## src/rtl/byte_sar_pkg.sv

```systemverilog
// Shared definitions for the byte successive-approximation search block.
// State encodings, default key width and the step-counter width.
package byte_sar_pkg;

  localparam int SAR_WIDTH = 8;
  localparam int STEP_W    = 4;

  typedef enum logic [1:0] {
    IDLE = 2'd0,
    CMP  = 2'd1,
    END  = 2'd2
  } sar_state_t;

endpackage

```

## src/rtl/sar_flag_chk.sv

```systemverilog
// Comparator flag sanity check: flags must be one-hot and must not point
// outside the representable range of the current guess.
module sar_flag_chk
  import byte_sar_pkg::*;
#(
  parameter int WIDTH = SAR_WIDTH
) (
  input  logic             gt,
  input  logic             eq,
  input  logic             le,
  input  logic [WIDTH-1:0] dina,
  output logic             fault
);

  always_comb begin
    fault = 1'b1;
    // NOTE: an X or Z flag matches no item and falls to the default, so unknown flags read as a fault.
    case ({gt, eq, le})
      3'b100:  fault = (dina == '0);
      3'b010:  fault = 1'b0;
      3'b001:  fault = (dina == '1);
      default: fault = 1'b1;
    endcase
  end

endmodule

```

## src/rtl/byte_sar_search.sv

```systemverilog
// Binary search for a key using an external combinational comparator.
// Define SAR_STEPCNT_EN to add the 'steps' output (CMP cycles of last search).
module byte_sar_search
  import byte_sar_pkg::*;
#(
  parameter int WIDTH = SAR_WIDTH
) (
  input  logic             clk,
  input  logic             rst,
  input  logic             start,
  input  logic [WIDTH-1:0] key,
  output logic [WIDTH-1:0] dina,
  output logic [WIDTH-1:0] dinb,
  input  logic             gt,
  input  logic             eq,
  input  logic             le,
  output logic             busy,
  output logic             done,
  output logic             err,
  output logic [WIDTH-1:0] result
`ifdef SAR_STEPCNT_EN
  ,
  output logic [STEP_W-1:0] steps
`endif
);

  sar_state_t       state, state_n;
  logic [WIDTH-1:0] lo, hi, lo_n, hi_n;
  logic [WIDTH-1:0] nxt_lo, nxt_hi;
  logic [WIDTH-1:0] dina_n, dinb_n, result_n;
  logic             done_n, err_n;
  logic             flag_fault;

  // Sum is one bit wider so lo+hi never wraps before the halving.
  function automatic logic [WIDTH-1:0] midpoint(input logic [WIDTH-1:0] a,
                                                input logic [WIDTH-1:0] b);
    logic [WIDTH:0] sum;
    sum = {1'b0, a} + {1'b0, b};
    return sum[WIDTH:1];
  endfunction

  sar_flag_chk #(.WIDTH(WIDTH)) u_flag_chk (
    .gt   (gt),
    .eq   (eq),
    .le   (le),
    .dina (dina),
    .fault(flag_fault)
  );

  assign nxt_lo = le ? dina + 1'b1 : lo;
  assign nxt_hi = gt ? dina - 1'b1 : hi;
  assign busy   = (state == CMP);

  always_comb begin
    // NOTE: every output of this block gets a default first, so no path can infer a latch.
    state_n  = state;
    lo_n     = lo;
    hi_n     = hi;
    dina_n   = dina;
    dinb_n   = dinb;
    result_n = result;
    done_n   = 1'b0;
    err_n    = 1'b0;
    case (state)
      IDLE: begin
        if (start) begin
          dinb_n  = key;
          lo_n    = '0;
          hi_n    = '1;
          dina_n  = midpoint('0, '1);
          state_n = CMP;
        end
      end
      CMP: begin
        state_n = END;
        if (flag_fault) begin
          err_n = 1'b1;
        end else if (eq) begin
          result_n = dina;
          done_n   = 1'b1;
        end else if (nxt_lo > nxt_hi) begin
          err_n = 1'b1;
        end else begin
          lo_n    = nxt_lo;
          hi_n    = nxt_hi;
          dina_n  = midpoint(nxt_lo, nxt_hi);
          state_n = CMP;
        end
      end
      END:     state_n = IDLE;
      default: state_n = IDLE;
    endcase
  end

  always_ff @(posedge clk) begin
    // NOTE: state registers use non-blocking assignments so every flop samples pre-edge values.
    if (rst) begin
      state  <= IDLE;
      lo     <= '0;
      hi     <= '1;
      dina   <= '0;
      dinb   <= '0;
      result <= '0;
      done   <= 1'b0;
      err    <= 1'b0;
    end else begin
      state  <= state_n;
      lo     <= lo_n;
      hi     <= hi_n;
      dina   <= dina_n;
      dinb   <= dinb_n;
      result <= result_n;
      done   <= done_n;
      err    <= err_n;
    end
  end

`ifdef SAR_STEPCNT_EN
  logic [STEP_W-1:0] cnt;

  // steps is published on the same edge that raises done or err.
  always_ff @(posedge clk) begin
    if (rst) begin
      cnt   <= '0;
      steps <= '0;
    end else if (state == IDLE && start) begin
      cnt <= '0;
    end else if (state == CMP) begin
      if (state_n == END) steps <= cnt + 1'b1;
      else                cnt   <= cnt + 1'b1;
    end
  end
`endif

endmodule
```

## config.mk

```make
export PLATFORM = ihp-sg13g2
export DESIGN_NAME = byte_sar_search
export DESIGN_NICKNAME = d
export VERILOG_FILES = /design/src/rtl/byte_sar_pkg.sv /design/src/rtl/sar_flag_chk.sv /design/src/rtl/byte_sar_search.sv
export SDC_FILE = /design/constraint.sdc
export NUM_CORES = 1
export LEC_CHECK = 0
export ABC_AREA = 1
export BUFFER_PORTS_ARGS = -buffer_cell sg13g2_buf_2
export CAP_MARGIN = 15
export CORE_UTILIZATION = 45
export CTS_CLUSTER_SIZE = 5
export DETAILED_ROUTE_END_ITERATION = 6
export PLACE_DENSITY = 0.62
export REMOVE_ABC_BUFFERS = 1
export SYNTH_ARGS = -nofsm -noshare
export SYNTH_HDL_FRONTEND = slang
export SYNTH_HIERARCHICAL = 1
export SYNTH_SLANG_ARGS = --single-unit
```

## constraint.sdc

```tcl
create_clock -name clk -period 2 [get_ports clk]
set_input_delay 0.2 -clock clk [delete_from_list [all_inputs] [get_ports clk]]
set_output_delay 0.2 -clock clk [all_outputs]
set_load 0.01 [all_outputs]
```

After elaboration in Yosys (flattened, before gate mapping) --
Index checks and enable logic that the tools add are counted.
Word-level totals: register bits after elaboration 44, input bits 14
Operators by class: add/subtract/negate cells 3, magnitude comparators 1, equality and inequality tests 9, muxes and demuxes 27, bitwise gates (word level) 2, reductions and logical operators 8
Operator list (number):
- 8-bit 2-to-1 mux | 14
- 8-bit one-hot mux with 2 select lines | 3
- 8-bit by 8-bit adder with 9-bit output | 1
- 8-bit by 1-bit adder with 8-bit output, second input constant | 1
- 8-bit equality test, second input constant | 1
- 8-bit greater-than comparator | 1
- 8-bit logical NOT | 1
- 2-bit 2-to-1 mux | 4
- 2-bit inequality test, second input constant | 4
- 8-bit by 1-bit subtractor with 8-bit output, second input constant | 1
- 5-bit AND reduction | 1
- 1-bit 2-to-1 mux | 4
- 2-bit one-hot mux with 2 select lines | 1
- 3-bit by 1-bit equality test with 1-bit output, second input constant | 1
- 3-bit by 2-bit equality test with 1-bit output, second input constant | 1
- 3-bit equality test, second input constant | 1
- 1-bit one-hot mux with 3 select lines | 1
- 3-bit AND reduction | 1
- 3-bit OR reduction | 1
- 2-bit by 1-bit equality test with 1-bit output, second input constant | 1
- 2-bit logical NOT | 1
- 1-bit NOT | 2
- 2-bit AND reduction | 1
- 2-bit nonzero test | 1
- 2-bit OR reduction | 1

Depth between registers and ports, before layout --
word-level depth 7, mapped depth 22

Cells and area by module --
The synthesis kept the hierarchy.
Modules (own cells, without submodules):
- byte_sar_search | instances 1, cells an instance 400, area an instance 5105.7 sq um
- sar_flag_chk | instances 1, cells an instance 29, area an instance 272.2 sq um

Worst setup path after synthesis --
No wires, ideal clock.
path kind register to register, start point register dina[0], end point register dina[5], setup time 0.120 ns, arrival 1.690 ns, data required time 1.880 ns, slack 0.190 ns, cell stages (with the launch flop) 17, period minus slack after synthesis 1.810 ns, cell sequence dfrbpq_1 -> buf_8 -> nand2_2 -> nor2_2 -> nand3_1 -> nand2b_1 -> nand2b_1 -> xnor2_1 -> o21ai_1 -> inv_1 -> nand2_2 -> nand4_1 -> buf_4 -> nand2_2 -> buf_8 -> nand3_1 -> nand2_1
Between the ends: cells in the longest elaborated chain, start to end 7, elaborated cells between the ends (all ways) 16
Ends and longest elaborated chain:
- start: declaration | RTL line byte_sar_search.sv:12 | output logic [WIDTH-1:0] dina,
- start signal: assignment | RTL line byte_sar_search.sv:110 | dina <= dina_n;
- 8-bit by 1-bit adder with 8-bit output / 8-bit by 1-bit subtractor with 8-bit output (equally long branches) | RTL line byte_sar_search.sv:50, byte_sar_search.sv:51
- 8-bit 2-to-1 mux, on equally long branches | RTL line byte_sar_search.sv:50, byte_sar_search.sv:51
- 8-bit by 8-bit adder with 9-bit output | RTL line byte_sar_search.sv:38 | sum = {1'b0, a} + {1'b0, b};
- 8-bit 2-to-1 mux | RTL line byte_sar_search.sv:81 | end else if (nxt_lo > nxt_hi) begin
- 8-bit 2-to-1 mux | RTL line byte_sar_search.sv:78 | end else if (eq) begin
- 8-bit 2-to-1 mux | RTL line byte_sar_search.sv:76 | if (flag_fault) begin
- 8-bit one-hot mux with 2 select lines | RTL line byte_sar_search.sv:64 | case (state)
Parallel ways exist; a longest one is shown, timed or not. The select of a mux whose other input is x is not followed. A chain may end at the register's enable or synchronous reset.

Worst setup path in the final report --
start point register dina[0], end point register dina[4]
Same word-level chain as after synthesis.

==> summary.md <==
| Metric | Value |
|---|---|
| Synth cell types | `26` |
| Crit path top cell by count | `nand2_1` |
| Finished Layout Cells | `~580` |
| Final WS setup | `0.113 ns` |
| Cells after synthesis | `429` |
| Longest Clk Path Bufs | `2` |
| First-pass GRT wire length | `17.7 mm` |
| Number of synthesized register bits | `44` |
| Worst r2r src | `dina[0]` |
| Clock root cell | `buf_4` |
| Final Hold Violating Endpoints | `0` |
| Hold wc startpoint | `rst` |
| Final WL | `10.9 mm` |
| Total number of vias | `2973` |
| I/O Buffers | `40` |
| Hold Path Class | `in2reg` |
| WS Path Type | `reg2reg` |
| Max-slew violation count | `0` |
| Num ports | `between 40 and 50` |
| RSZ-0062 raised after global routing | `true` |
| Synthesis warning total | `4` |
| Worst path slowest cell | `dfrbpq_2` |
| Post-synthesis sequential area ratio | `40.1%` |
| DRC | `0` |
| Cts bufs inserted | `9` |
| DR WL/cell | `roughly 19 um` |
| Global routing usage on Metal4 | `0.263%` |
| Vias in the first global route | `approximately 3100` |
| Metal3 Use GR | `a little under an eighth` |
| Area after DPL | `around 6300 um^2` |
| Metal2 Usage GRT | `a little under a fifth` |
| Setup TNS | `0 ns` |
| Worst-path clk slew | `0.05 ns` |
| Via/cell ratio | `approximately 5.2` |
| Final Skew | `around 0.0083 ns` |
| Fmax achieved | `between 0.5 and 0.6 GHz` |
| Die Ht | `between 100 and 150 um` |
| Largest net degree at the start of global routing | `9` |
| Crit path capture type | `register` |
| # Max-Cap Violations | `0` |
| H-tree levels | `3` |
| GRT busiest layer | `Metal2` |
| CP max stage delay | `about 0.21 ns` |
| Diodes inserted | `0` |
| Synthesized area | `between 5000 and 6000 um^2` |
| Required @ worst endpoint | `roughly 2.1 ns` |
| Final period util | `a little over nine tenths` |
| Placed insts | `about 550` |
| Delay-heaviest family, CP | `simple AND/OR/NAND/NOR gates` |
| DR iter-0 viols | `between 150 and 200` |
| Die X | `between 100 and 150 um` |
| Setup crit start kind | `register` |
| Worst hold slack | `0.115 ns` |
| Endpoints failing setup | `0` |
| Worst Path Buf+Inv | `2` |
| Fin util | `58.0%` |
| LEAKAGE | `326 nW` |
| Remaining antenna violation count | `0` |
| GRT Total Usage | `approximately 7.4%` |
| Routability Congestion | `around 0.49` |
| Total power | `about 2.2 mW` |
| Pins over their fanout limit | `0` |
| Die ar. | `~21000 um^2` |
| Final HPWL DP | `8.74 mm` |
| Share of cells above drive strength 1 | `17.7%` |
| Pre-CTS WS | `0.0222 ns` |
| Status | `complete, no violations` |
| # rows | `28` |
| Fin area | `roughly 6700 um^2` |
| Initial Utilization | `between 40% and 50%` |
| Synth Flop Type | `dfrbpq_1` |
| DR pass1 iterations | `4` |
| CTS sink cnt | `44` |
| Worst Path Arrival | `2.00 ns` |
| VDD IR max | `about 3.0 mV` |
| Worst-path cell chain | `nor2_2 > nand3_1 > nand2b_2 > xnor2_1 > a21oi_1 > a22oi_1 > nand2_1 > nand2_1 > nand2_1 > nand2_1 > nand4_1 > buf_4 > nand2_2 > buf_8 > nand3_1 > nand2_1` |
| Global route overflow | `0` |
| Fin crit period | `1.89 ns` |
| Total core area | `11500 um^2` |
| Peak fanout along the critical path | `7` |
| Pwr dens | `around 330 nW/um^2` |
| Filler cell count | `700` |
| Relative slew slack | `about nine tenths` |
| Clock latency on the worst-skew pair | `0.24 ns` |
| Nets | `between 500 and 600` |
| Critical Path Source | `dina[0]` |
| CTS tree | `done` |
| Avg Inst Size Synth | `about 13 um^2` |
| Layout area overhead | `24.3%` |
| Initial antenna violation count | `0` |
| Worst-Margin Slew | `0.279 ns` |
| Num tapcells | `0` |
[registers in the layout (all words and copies together) (netlist names)]
register and cells:
done 1, hi 8, state 2, dina 8
lo 8, dinb 8, err 1, result 8
[layer usage]
layer | wire length (um) | up-vias
Metal1 | - | 1650
Metal2 | 5690 | 1284
Metal3 | 4900 | 39
Metal4 | 321 | 0
Metal5 | 0 | -
[cell usage after synthesis (5+ instances only)]
| cell | count | area share, % |
|---|---|---|
| inv_2 | 5 | 0.67 |
| nand2_2 | 12 | 2.4 |
| nor2_1 | 22 | 3.0 |
| inv_1 | 44 | 4.5 |
| nor2b_1 | 11 | 1.9 |
| nand2_1 | 123 | 17 |
| nand2b_1 | 15 | 2.5 |
| xnor2_1 | 12 | 3.2 |
| a21oi_1 | 25 | 4.2 |
| o21ai_1 | 23 | 3.9 |
| buf_1 | 13 | 1.8 |
| nor2_2 | 5 | 1.0 |
| dfrbpq_1 | 44 | 40 |
| nand3_1 | 41 | 6.9 |
| nand4_1 | 17 | 3.4 |
[where the power goes]
group / switching [mW] / internal (mW)
registers: 0.0288 / 1.25
logic: 0.309 / 0.221
clock network: 0.208 / 0.171
total: 0.545 / 1.64
[cell families after synthesis]
group | after synthesis | share of synthesized area [%]
AOI/OAI and AO/OA | 53 | 9.28
xor gates and xnor gates | 12 | 3.24
buffers and inverters | 69 | 8.74
DFF | 44 | 40.1
other | 1 | 0.135
and+or+nand+nor | 250 | 38.5
[final timing paths]
kind	endpoint	slack, ns	cells after the start
worst min register to register	result[4]	0.29	2
worst max register to register	dina[4]	0.11	16
worst max-delay path	dina[4]	0.11	16
worst min-delay path	done	0.12	2
[cells in the final DEF, fill, tap and decap left out, types with 3 or more instances in the layout]
master    count
nand2_1     119
buf_1        54
inv_1        48
buf_2        48
tiehi        44
nand3_1      41
dfrbpq_1     41
o21ai_1      23
nor2_1       21
a21oi_1      21
nand4_1      17
nand2_2      16
nand2b_1     14
xnor2_1      12
nor2b_1      11
buf_4        11
nor2_2        6
a21oi_2       5
buf_8         5
inv_2         5
a21o_1        3
dfrbpq_2      3
[final cells by class]
type	instances	area, um^2	share of cell area [%]
Sequential cell	44	2160	32.3
Inverter	50	287	4.29
Multi-Input combinational cell	315	2790	41.7
Clock buffer	9	131	1.95
Tie cell	44	319	4.78
Timing Repair Buffer	109	974	14.6
Clock inverter	4	21.8	0.326
[timing repair]
| item | in CTS | in global routing |
|---|---|---|
| gates resized for setup | 0 | 26 |
| endpoints found under the setup margin | 6 | 25 |
| pin swaps | 0 | 5 |
| hold endpoints to repair | 0 | 0 |
| hold buffers | 0 | 0 |
| setup buffers | 1 | 10 |
Note: power is estimated with default switching activity, not from simulation.
